`src/rtl/arb_cycle_tracer_pkg.sv`:
```
// Shared types and defaults for the arbitrage cycle tracer.
// Vertex word layout, FSM encoding and the unreachable sentinel.
package arb_cycle_tracer_pkg;

  localparam int PKG_NODES    = 16;
  localparam int PKG_PRED_W   = $clog2(PKG_NODES);
  localparam int PKG_WEIGHT_W = 32;

  localparam logic [PKG_WEIGHT_W-1:0] PKG_INF_WEIGHT = 32'h777fffff;

  typedef enum logic [2:0] {
    ST_IDLE     = 3'd0,
    ST_SCAN_RD  = 3'd1,
    ST_SCAN_CHK = 3'd2,
    ST_WALK_RD  = 3'd3,
    ST_WALK     = 3'd4,
    ST_EMIT     = 3'd5,
    ST_EMIT_NX  = 3'd6,
    ST_FIN      = 3'd7
  } tracer_state_t;

  typedef struct packed {
    logic [PKG_PRED_W-1:0]   pred;
    logic [PKG_WEIGHT_W-1:0] weight;
  } vert_t;

endpackage

```
`src/rtl/arb_cycle_tracer_relax.sv`:
```
// relax_check: combinational Bellman-Ford relaxation test.
// Ports: i_svw/i_dvw source/dest weights, i_e edge, o_hit relaxes.
module relax_check
  import arb_cycle_tracer_pkg::*;
#(
  parameter int                   WEIGHT_W   = PKG_WEIGHT_W,
  parameter logic [WEIGHT_W-1:0]  INF_WEIGHT = WEIGHT_W'(PKG_INF_WEIGHT)
) (
  input  logic [WEIGHT_W-1:0] i_svw,
  input  logic [WEIGHT_W-1:0] i_dvw,
  input  logic [WEIGHT_W-1:0] i_e,
  output logic                o_hit
);

  logic signed [WEIGHT_W:0] w_sum;
  logic signed [WEIGHT_W:0] w_dvw;

  // One guard bit so svw+e cannot wrap.
  assign w_sum = $signed({i_svw[WEIGHT_W-1], i_svw})
               + $signed({i_e[WEIGHT_W-1], i_e});
  assign w_dvw = $signed({i_dvw[WEIGHT_W-1], i_dvw});

  assign o_hit = (i_e != '0)
              && (i_svw != INF_WEIGHT)
              && (w_sum < w_dvw);

endmodule

```
`src/rtl/arb_cycle_tracer.sv`:
```
// arb_cycle_tracer: finds a negative cycle in the relaxed vertex
// matrix, walks into it and streams its vertices (valid/ready).
// Ports: start; vertmat/adjmat read ports (1-cycle latency);
// cyc_valid/ready/vertex/last stream; busy, done, cycle_found,
// overflow, cycle_weight.
// Option: define ARB_CYCLE_TRACER_PROFIT_EN to sum the cycle's
// edge weights into cycle_weight (tied to 0 otherwise).
module arb_cycle_tracer
  import arb_cycle_tracer_pkg::*;
#(
  parameter int                   NODES      = PKG_NODES,
  parameter int                   PRED_W     = $clog2(NODES),
  parameter int                   WEIGHT_W   = PKG_WEIGHT_W,
  parameter logic [WEIGHT_W-1:0]  INF_WEIGHT = WEIGHT_W'(PKG_INF_WEIGHT)
) (
  input  logic                         clk,
  input  logic                         reset_n,
  input  logic                         start,
  input  logic [PRED_W+WEIGHT_W-1:0]   vertmat_q_a,
  input  logic [PRED_W+WEIGHT_W-1:0]   vertmat_q_b,
  input  logic [WEIGHT_W-1:0]          adjmat_q,
  output logic [PRED_W-1:0]            vertmat_addr_a,
  output logic [PRED_W-1:0]            vertmat_addr_b,
  output logic [PRED_W-1:0]            adjmat_row_addr,
  output logic [PRED_W-1:0]            adjmat_col_addr,
  output logic                         cyc_valid,
  input  logic                         cyc_ready,
  output logic [PRED_W-1:0]            cyc_vertex,
  output logic                         cyc_last,
  output logic                         busy,
  output logic                         done,
  output logic                         cycle_found,
  output logic                         overflow,
  output logic [WEIGHT_W+PRED_W-1:0]   cycle_weight
);

  localparam int CNT_W = $clog2(NODES + 1);
  localparam logic [CNT_W-1:0]  CNT_MAX = CNT_W'(NODES);
  localparam logic [PRED_W-1:0] LAST_IX = PRED_W'(NODES - 1);

  // Pre-read cycles before a beat is shown: vertex data, and with
  // profit tracking also the edge read addressed by pred(x).
`ifdef ARB_CYCLE_TRACER_PROFIT_EN
  localparam logic [1:0] PH_RDY = 2'd3;
`else
  localparam logic [1:0] PH_RDY = 2'd1;
`endif

  tracer_state_t      r_state;
  logic [PRED_W-1:0]  r_u;
  logic [PRED_W-1:0]  r_v;
  logic [PRED_W-1:0]  r_x;
  logic [PRED_W-1:0]  r_start_v;
  logic [CNT_W-1:0]   r_step;
  logic [1:0]         r_ph;
  logic [PRED_W-1:0]  r_addr_a;
  logic [PRED_W-1:0]  r_addr_b;
  logic [PRED_W-1:0]  r_row;
  logic [PRED_W-1:0]  r_col;
  logic               r_found;
  logic               r_ovf;

  logic [PRED_W-1:0]   w_qa_pred;
  logic [WEIGHT_W-1:0] w_qa_w;
  logic [WEIGHT_W-1:0] w_qb_w;
  logic                w_hit;
  logic                w_emit_rdy;
  logic [PRED_W-1:0]   w_u_nx;
  logic [PRED_W-1:0]   w_v_nx;
  logic [CNT_W-1:0]    w_step_nx;
  logic                w_unused_qb;

  assign w_qa_pred = vertmat_q_a[PRED_W+WEIGHT_W-1 -: PRED_W];
  assign w_qa_w    = vertmat_q_a[WEIGHT_W-1:0];
  assign w_qb_w    = vertmat_q_b[WEIGHT_W-1:0];
  assign w_unused_qb = ^vertmat_q_b[PRED_W+WEIGHT_W-1 -: PRED_W];

  relax_check #(
    .WEIGHT_W   (WEIGHT_W),
    .INF_WEIGHT (INF_WEIGHT)
  ) u_relax (
    .i_svw (w_qa_w),
    .i_dvw (w_qb_w),
    .i_e   (adjmat_q),
    .o_hit (w_hit)
  );

  assign w_v_nx    = (r_v == LAST_IX) ? '0 : r_v + 1'b1;
  assign w_u_nx    = (r_v == LAST_IX) ? r_u + 1'b1 : r_u;
  assign w_step_nx = r_step + 1'b1;
  assign w_emit_rdy = (r_state == ST_EMIT) && (r_ph == PH_RDY);

`ifdef ARB_CYCLE_TRACER_PROFIT_EN
  logic [WEIGHT_W+PRED_W-1:0] r_wsum;
  logic [WEIGHT_W+PRED_W-1:0] w_e_ext;

  assign w_e_ext = {{PRED_W{adjmat_q[WEIGHT_W-1]}}, adjmat_q};

  always_ff @(posedge clk or negedge reset_n) begin
    if (!reset_n) begin
      r_wsum <= '0;
    end else if (r_state == ST_IDLE && start) begin
      r_wsum <= '0;
    end else if (w_emit_rdy && cyc_ready) begin
      r_wsum <= r_wsum + w_e_ext;
    end
  end

  assign cycle_weight = r_wsum;
`else
  assign cycle_weight = '0;
`endif

  always_ff @(posedge clk or negedge reset_n) begin
    if (!reset_n) begin
      r_state   <= ST_IDLE;
      r_u       <= '0;
      r_v       <= '0;
      r_x       <= '0;
      r_start_v <= '0;
      r_step    <= '0;
      r_ph      <= '0;
      r_addr_a  <= '0;
      r_addr_b  <= '0;
      r_row     <= '0;
      r_col     <= '0;
      r_found   <= 1'b0;
      r_ovf     <= 1'b0;
    end else begin
      unique case (r_state)
        ST_IDLE: begin
          if (start) begin
            r_u      <= '0;
            r_v      <= '0;
            r_addr_a <= '0;
            r_addr_b <= '0;
            r_row    <= '0;
            r_col    <= '0;
            r_found  <= 1'b0;
            r_ovf    <= 1'b0;
            r_state  <= ST_SCAN_RD;
          end
        end
        ST_SCAN_RD: begin
          r_state <= ST_SCAN_CHK;
        end
        ST_SCAN_CHK: begin
          if (w_hit) begin
            r_x      <= r_v;
            r_addr_a <= r_v;
            r_step   <= '0;
            r_row    <= '0;
            r_col    <= '0;
            r_state  <= ST_WALK_RD;
          end else if (r_u == LAST_IX && r_v == LAST_IX) begin
            r_found <= 1'b0;
            r_row   <= '0;
            r_col   <= '0;
            r_state <= ST_FIN;
          end else begin
            r_u      <= w_u_nx;
            r_v      <= w_v_nx;
            r_addr_a <= w_u_nx;
            r_addr_b <= w_v_nx;
            r_row    <= w_u_nx;
            r_col    <= w_v_nx;
            r_state  <= ST_SCAN_RD;
          end
        end
        ST_WALK_RD: begin
          r_state <= ST_WALK;
        end
        ST_WALK: begin
          // NODES pred hops from any vertex land inside the cycle.
          r_x      <= w_qa_pred;
          r_addr_a <= w_qa_pred;
          if (w_step_nx == CNT_MAX) begin
            r_start_v <= w_qa_pred;
            r_step    <= '0;
            r_ph      <= '0;
            r_state   <= ST_EMIT;
          end else begin
            r_step  <= w_step_nx;
            r_state <= ST_WALK_RD;
          end
        end
        ST_EMIT: begin
          if (r_ph != PH_RDY) begin
            r_ph <= r_ph + 2'd1;
`ifdef ARB_CYCLE_TRACER_PROFIT_EN
            if (r_ph == 2'd1) begin
              r_row <= w_qa_pred;
              r_col <= r_x;
            end
`endif
          end else if (cyc_ready) begin
            r_step  <= w_step_nx;
            r_state <= ST_EMIT_NX;
          end
        end
        ST_EMIT_NX: begin
          if (w_qa_pred == r_start_v) begin
            r_found <= 1'b1;
            r_state <= ST_FIN;
          end else if (r_step == CNT_MAX) begin
            r_ovf   <= 1'b1;
            r_found <= 1'b0;
            r_state <= ST_FIN;
          end else begin
            r_x      <= w_qa_pred;
            r_addr_a <= w_qa_pred;
            r_ph     <= '0;
            r_state  <= ST_EMIT;
          end
        end
        ST_FIN: begin
          r_addr_a <= '0;
          r_addr_b <= '0;
          r_row    <= '0;
          r_col    <= '0;
          r_state  <= ST_IDLE;
        end
        default: begin
          r_state <= ST_IDLE;
        end
      endcase
    end
  end

  assign vertmat_addr_a  = r_addr_a;
  assign vertmat_addr_b  = r_addr_b;
  assign adjmat_row_addr = r_row;
  assign adjmat_col_addr = r_col;

  assign cyc_valid   = w_emit_rdy;
  assign cyc_vertex  = w_emit_rdy ? r_x : '0;
  // Lookahead: q_a holds x's word, so pred(x) is already known.
  assign cyc_last    = w_emit_rdy && (w_qa_pred == r_start_v);
  assign busy        = (r_state != ST_IDLE);
  assign done        = (r_state == ST_FIN);
  assign cycle_found = r_found;
  assign overflow    = r_ovf;

endmodule

```
`config.mk`:
```
export PLATFORM = ihp-sg13g2
export DESIGN_NAME = arb_cycle_tracer
export DESIGN_NICKNAME = d
export VERILOG_FILES = /design/src/rtl/arb_cycle_tracer_pkg.sv /design/src/rtl/arb_cycle_tracer_relax.sv /design/src/rtl/arb_cycle_tracer.sv
export SDC_FILE = /design/constraint.sdc
export NUM_CORES = 1
export LEC_CHECK = 0
export ABC_AREA = 0
export ABC_CLOCK_PERIOD_IN_PS = 8450
export BUFFER_PORTS_ARGS = -buffer_cell sg13g2_buf_2
export CAP_MARGIN = 20
export CORE_UTILIZATION = 61
export CTS_BUF_LIST = sg13g2_buf_4 sg13g2_buf_8 sg13g2_buf_16
export CTS_CLUSTER_SIZE = 8
export DETAILED_ROUTE_END_ITERATION = 8
export PLACE_DENSITY = 0.95
export SKIP_LAST_GASP = 1
export SYNTH_ARGS = -nofsm -noshare
export SYNTH_HDL_FRONTEND = slang
export SYNTH_HIERARCHICAL = 1
export SYNTH_SLANG_ARGS = --single-unit
```
`constraint.sdc`:
```
create_clock -name clk -period 8.45 [get_ports clk]
set_clock_uncertainty 0.1 [all_clocks]
set_input_delay 2.1125 -clock clk [delete_from_list [all_inputs] [get_ports clk]]
set_output_delay 2.1125 -clock clk [all_outputs]
set_load 0.01 [all_outputs]
```
==> results of run 1 <==
==> power by group through the flow <==
stage | sequential (W) | clock (W) | combinational, W
2_1_floorplan | 0.000373 | 0 | 0.000285
3_3_place_gp | 0.000372 | 0 | 0.000344
3_5_place_dp | 0.000375 | 0 | 0.000355
4_1_cts | 0.000371 | 0.0000884 | 0.000357
5_1_grt | 0.000375 | 0.0000973 | 0.000398
6_report | 0.000371 | 0.0000883 | 0.000364
==> final cells by class <==
class                           count  area, sq um
Clock buffer                        9        130.6
Clock inverter                      4        21.77
Fill cell                         850         5057
Inverter                           44        243.1
Multi-Input combinational cell    665         6915
Sequential cell                    44         2156
Tie cell                           36        261.3
Timing Repair Buffer              150         1323
==> cell usage after synthesis (17+ instances only) <==
| cell type | instances | area (sq um) |
|---|---|---|
| a21o_1 | 31 | 393.7 |
| a21oi_1 | 51 | 462.7 |
| a221oi_1 | 22 | 319.3 |
| a22oi_1 | 27 | 292.9 |
| and2_1 | 25 | 226.8 |
| buf_1 | 61 | 442.7 |
| dfrbpq_1 | 44 | 2156 |
| inv_1 | 42 | 228.6 |
| mux2_1 | 17 | 308.4 |
| nand2_1 | 74 | 537.1 |
| nand2b_1 | 18 | 163.3 |
| nand4_1 | 25 | 272.2 |
| nor2_1 | 77 | 558.8 |
| nor3_1 | 25 | 226.8 |
| nor4_1 | 23 | 250.4 |
| o21ai_1 | 73 | 662.3 |
| or2_1 | 25 | 226.8 |
| xnor2_1 | 54 | 783.8 |
==> cells by family after synthesis <==
family	after synthesis
AOI/OAI and AO/OA	208
xor gates and xnor gates	70
DFF	44
muxes	19
and+or+nand+nor	368
other	1
buffers and inverters	136
==> metrics by stage <==
stage / std cells / setup WS (ns)
5_1_grt: 952 / 1.927
6_report: 952 / 2.253
3_3_place_gp: 939 / 2.235
2_1_floorplan: 881 / 3.312
4_1_cts: 952 / 2.373
3_5_place_dp: 939 / 2.161
==> state kept, by name (all words and copies together), names as in the netlist, 2 cells and up <==
register	cells
r_v	4
r_x	4
adjmat_row_addr	4
r_step	5
r_state	3
vertmat_addr_b	4
vertmat_addr_a	4
r_u	4
r_ph	2
adjmat_col_addr	4
r_start_v	4
==> worst reg2reg max path: cells and delay by family (launching register included) <==
family | cells | stage delay, ns
flops | 1 | 0.28
compound gates | 2 | 0.46
simple gates | 3 | 0.72
==> metal layers <==
metal / GRT usage, % / routed length [um] / vias to the layer above
Metal5: 0 / 62 / -
Metal3: 17.39 / 10020 / 282
Metal2: 29.91 / 12220 / 2833
Metal1: - / - / 3128
Metal4: 0.3211 / 1484 / 10
==> how the worst max path moves through the flow <==
stage                         to  slack, ns  cells after the start
5_1_grt        vertmat_addr_a[0]       1.93                     21
6_report       vertmat_addr_a[0]       2.25                     21
3_3_place_gp   vertmat_addr_a[0]       2.24                     21
2_1_floorplan  vertmat_addr_a[0]       3.31                     23
3_5_place_dp   vertmat_addr_a[0]       2.16                     21
4_1_cts        vertmat_addr_a[0]       2.37                     21
==> impl_metrics.yaml, run 1 <==
outcome:
  status: "completed"
global_routing:
  track_usage_pct: 11.56
  grt_max_degree: 9
  grt_pass1_wl_um: 36900
  overflow: 0
  antenna_found_initial: 0
  grt_pass1_vias: 5846
place:
  dp_hpwl_um: 19820
  portBuffers: 129
  place.gp.congestion: 0.5625
  post_dp_cell_area_sq_um: 10900
route:
  viasPerCell: 6.568
  wirelength_um: 23790
  wl_per_cell_um: 24.98
  initialDrtViolationCount: 552
  ant_nets: 0
  vias: 6253
  first_pass_iters: 4
  route.detailed.drc: 0
synth:
  syn_area_sq_um: 10260
  synth.avg_cell_area_sq_um: 12.13
  synthFlopType: "dfrbpq_1"
  yosys_warnings: 4
  synth-xor-area-share_pct: 9.900
  synth_seq_cells: 44
  yosysSeqAreaShare_pct: 21.00
  synth_comb_area_leader: "simple AND/OR/NAND/NOR gates"
  ys_types: 42
  synth-simple-area-share_pct: 32.74
  postSynthCellCount: 846
  synth.area.mux_share_pct: 3.394
  synth_compound_area_share_pct: 21.33
cts:
  cts.sink_count: 44
  numCtsBuffers: 9
  cts_hold_buf: 0
  htree_levels: 3
  clk_latency_ns: 0.23
  cts_resized: 0
  cts_buffer_depth: 2
  clock-root-buffer: "buf_4"
  cts_tree: "done"
  clkTransAtPathRegs_ns: 0.05
  post-cts-setup-buffer-count: 0
power_and_ir_drop:
  internal_power_w: 0.0005395
  swShare_pct: 34.40
  power_switching_w: 0.0002831
  p_seq_share_pct: 45.1
  total_power_w: 0.0008230
  p_comb_share_pct: 44.2
  ir_drop_uv: 1478
  pwr_density_cell_nw_per_um2: 74.48
  p_leak_nw: 366.9
  clockPowerShare_pct: 10.7
finish:
  finish.net_count: 1058
  drive_gt1_share_pct: 17.02
  diodes: 0
  final_core_util_pct: 68.60
  stdcell_area_sq_um: 11050
  syn_to_final_growth_pct: 7.654
  final_common_cell: "buf_2"
  layout_common_cells: "129 x buf_2, 77 x nor2_1, 74 x nand2_1, 73 x o21ai_1, 54 x xnor2_1"
critical_path:
  cp_common_cell: "a221oi_1"
  critical_path_class: "in2reg"
  rrSetupSlack_ns: 6.77
  startpoint: "vertmat_q_a[0]"
  crit_buf_inv: 2
  ff2ff_path_depth: 5
  startpoint_type: "primary input"
  worstReg2RegStart: "r_v[2]"
  required_ns: 8.46
  max_stage_delay_ns: 0.53
  worstPathCellList: "buf_2 -> a21o_1 -> a221oi_1 -> a21oi_2 -> a221oi_1 -> nor4_2 -> o21ai_1 -> a221oi_1 -> o21ai_1 -> and4_1 -> nand2_2 -> a21oi_2 -> mux2_2 -> nor4_1 -> a221oi_1 -> nor2_1 -> and2_1 -> buf_1 -> nand3_1 -> nand3b_1 -> mux2_1"
  r2r_end: "vertmat_addr_b[3]"
  crit_path_end_kind: "flip-flop"
  critPathTopFamily: "compound AO/OA/AOI/OAI gates"
  arrival_ns: 6.21
  slowest_stage: "a221oi_1"
  worstPathMaxFanout: 8
timing:
  worst_slew_pin_slew_ns: 0.5837
  relSlewSlack_pct: 76.72
  finalCritPeriodShare_pct: 73.33
  hold_slack_ns: 0.1896
  fanout_violations: 0
  fin_crit_ns: 6.197
  finalHoldViolCount: 0
  drv_slew: 0
  setup_tns_ns: 0
  max_clock_freq_ghz: 0.1614
  rsz0062_at_grt: "false"
  setup_viol: 0
floorplanning:
  rows: 33
  core_area_sq_um: 16110
  initial_utilization_pct: 63.73
  die_h_um: 164.7
  die_area_sq_um: 27130
  taps: 0
  ioPinCount: 170
  die_w_um: 164.7
hold_path:
  whs_path_depth: 2
  min_from: "adjmat_row_addr[2]"
  hold_class: "reg2reg"
  hold_path_end: "adjmat_row_addr[2]"
job:
  drv_cap: 0
Note: power is estimated with default switching activity, not from simulation.
==> run 2: changes to the inputs <==
--- a/config.mk
+++ b/config.mk
@@ -5,15 +5,15 @@
 export SDC_FILE = /design/constraint.sdc
 export NUM_CORES = 1
 export LEC_CHECK = 0
-export ABC_AREA = 0
-export ABC_CLOCK_PERIOD_IN_PS = 8450
+export ABC_AREA = 1
+export ABC_CLOCK_PERIOD_IN_PS = 5300
 export BUFFER_PORTS_ARGS = -buffer_cell sg13g2_buf_2
 export CAP_MARGIN = 20
-export CORE_UTILIZATION = 61
+export CORE_UTILIZATION = 49
 export CTS_BUF_LIST = sg13g2_buf_4 sg13g2_buf_8 sg13g2_buf_16
 export CTS_CLUSTER_SIZE = 8
 export DETAILED_ROUTE_END_ITERATION = 8
-export PLACE_DENSITY = 0.95
+export PLACE_DENSITY = 0.92
 export SKIP_LAST_GASP = 1
 export SYNTH_ARGS = -nofsm -noshare
 export SYNTH_HDL_FRONTEND = slang
==> constraint.sdc (replaced) <==
create_clock -name clk -period 5.3 [get_ports clk]
set_clock_uncertainty 0.1 [all_clocks]
set_input_delay 1.325 -clock clk [delete_from_list [all_inputs] [get_ports clk]]
set_output_delay 1.325 -clock clk [all_outputs]
set_load 0.01 [all_outputs]
==> impl_metrics.yaml, run 2 <==
route:
  wl_per_cell_um: 20.11
  first_pass_iters: 4
  viasPerCell: 5.419
  initialDrtViolationCount: 258
  route.detailed.drc: 0
  vias: 4953
  wirelength_um: 18390
  ant_nets: 0
cts:
  clk_latency_ns: 0.24
  cts_buffer_depth: 2
  cts_tree: "done"
  cts_hold_buf: 0
  clock-root-buffer: "buf_4"
  cts_resized: 0
  htree_levels: 3
  clkTransAtPathRegs_ns: 0.05
  numCtsBuffers: 9
  post-cts-setup-buffer-count: 0
  cts.sink_count: 44
power_and_ir_drop:
  ir_drop_uv: 2680
  pwr_density_cell_nw_per_um2: 119.6
  total_power_w: 0.001145
  p_leak_nw: 451.1
global_routing:
  grt_pass1_vias: 4858
  grt_max_degree: 9
  grt_pass1_wl_um: 28630
  antenna_found_initial: 0
  overflow: 0
  track_usage_pct: 9.159
critical_path:
  path_depth: 46
  ff2ff_path_depth: 9
  r2r_end: "r_v[3]"
  slowest_stage: "o21ai_1"
  rrSetupSlack_ns: 3.80
  required_ns: 5.32
  worstReg2RegStart: "r_v[1]"
  critPathCapture: "vertmat_addr_a[1]"
  arrival_ns: 4.44
  critical_path_class: "in2reg"
  startpoint: "vertmat_q_a[0]"
  startpoint_type: "primary input"
  crit_buf_inv: 4
  cp_common_cell: "nand2_2"
  critPathTopFamily: "simple AND/OR/NAND/NOR gates"
  max_stage_delay_ns: 0.19
  worstPathMaxFanout: 8
  crit_path_end_kind: "flip-flop"
timing:
  finalHoldViolCount: 0
  setup_tns_ns: 0
  finalCritPeriodShare_pct: 83.43
  fin_ws_ns: 0.8784
  max_clock_freq_ghz: 0.2262
  worst_slew_pin_slew_ns: 0.3937
  rsz0062_at_grt: "false"
  fin_crit_ns: 4.422
  relSlewSlack_pct: 84.30
  setup_viol: 0
  fanout_violations: 0
  drv_slew: 0
finish:
  regMostFlops: "r_step"
  fillers: 933
  diodes: 0
  largest_reg_flops: 5
  final_core_util_pct: 59.42
  layout_common_cells: "175 x nand2_1, 129 x buf_2, 110 x inv_1, 87 x nor2_1, 61 x nand2_2"
  finish.net_count: 1020
  drive_gt1_share_pct: 24.29
  syn_to_final_growth_pct: 16.52
  final_common_cell: "nand2_1"
floorplanning:
  die_h_um: 164.5
  rows: 33
  core_area_sq_um: 16110
  ioPinCount: 170
  die_area_sq_um: 27050
  initial_utilization_pct: 51.00
  die_w_um: 164.5
  taps: 0
synth:
  postSynthCellCount: 765
  yosys_warnings: 4
  yosysSeqAreaShare_pct: 26.24
  ys_types: 28
  yosys-top-cells-area: "dfrbpq_1 26%, nand2_1 15%, nand2_2 8.1%, nor2_1 7.7%, inv_1 7.0%"
  synth_most_common_cell: "nand2_1"
  synthFlopType: "dfrbpq_1"
  synth_seq_cells: 44
  synth.avg_cell_area_sq_um: 10.74
  syn_area_sq_um: 8214
  synth_top_area_share_pct: 26.24
  yosysTopAreaCell: "dfrbpq_1"
  synth_common_cells: "175 x nand2_1, 106 x inv_1, 87 x nor2_1"
place:
  post-place-ws_ns: 0.6431
  portBuffers: 129
  dp_hpwl_um: 16170
  place.gp.congestion: 0.5809
outcome:
  status: "completed"
job:
  drv_cap: 0
hold_path:
  hold_class: "reg2reg"
  whs_path_depth: 2
-- run 2: changes by cell type in the layout (fill, tap and decap cells not counted), moves of 18 or more --
cell | before | now
nand3_1 | 15 | 33
a21o_1 | 31 | 2
a22oi_1 | 27 | 9
a221oi_1 | 22 | 0
inv_1 | 46 | 110
o21ai_1 | 73 | 33
xnor2_1 | 54 | 25
nand2_1 | 74 | 175
nand2_2 | 3 | 61
-- run 2: power by group --
part           internal (W)  switching, W
combinational      0.000164      0.000271
clock             0.0000647     0.0000748
sequential         0.000543     0.0000268
total              0.000771      0.000373
-- run 2: worst min-delay path by stage --
stage | end | start | slack [ns]
final | r_u[3] | r_u[3] | 0.19
after detailed placement | r_u[3] | r_u[3] | 0.18
after global routing | cycle_found | cycle_found | 0.20
after CTS | r_u[3] | r_u[3] | 0.19
after floorplan | r_u[3] | r_u[3] | 0.17
after global placement | cycle_found | cycle_found | 0.17
-- run 2: layout make-up --
| class | count | area, sq um | area share [%] |
|---|---|---|---|
| multi-input combinational | 570 | 5138 | 53.69 |
| sequential | 44 | 2156 | 22.52 |
| timing repair buffer | 139 | 1243 | 12.99 |
| inverter | 112 | 620.5 | 6.483 |
| tie | 36 | 261.3 | 2.730 |
| clock buffer | 9 | 130.6 | 1.365 |
| clock inverter | 4 | 21.77 | 0.2275 |
-- run 2: through the flow --
step           hold WS [ns]  cell area, sq um  cells
6_report             0.1923              9571    914
5_1_grt              0.2043              9571    914
4_1_cts              0.1923              9571    914
3_5_place_dp         0.1791              9419    901
3_3_place_gp         0.1740              9419    901
2_1_floorplan        0.1686              8468    800
-- run 2: cells by family after synthesis --
logic type,count (synthesis),synth area share [%]
XOR/XNOR,32,5.655
buffers and inverters,150,11.11
other,1,0.08836
AND/OR/NAND/NOR,447,45.99
multiplexers,4,0.8836
AO/OA/AOI/OAI,87,10.02
flip-flops,44,26.24
-- run 2: worst reg2reg max path, stage by stage, from the launching register on --
cell and delay [ns]:
dfrbpq_1 0.24, nand2_2 0.10, nor3_2 0.16, nand3_1 0.18, nor3_2 0.13, nand2_2 0.08, nand3_1 0.05, buf_1 0.22
nand2_2 0.09, nand2_2 0.04
-- run 2: layer usage --
metal | up-vias | wire (um) | global-route usage, %
Metal5 | - | 6 | 0
Metal4 | 2 | 1273 | 0.7098
Metal3 | 153 | 7387 | 13.53
Metal2 | 2137 | 9717 | 23.56
Metal1 | 2661 | - | -
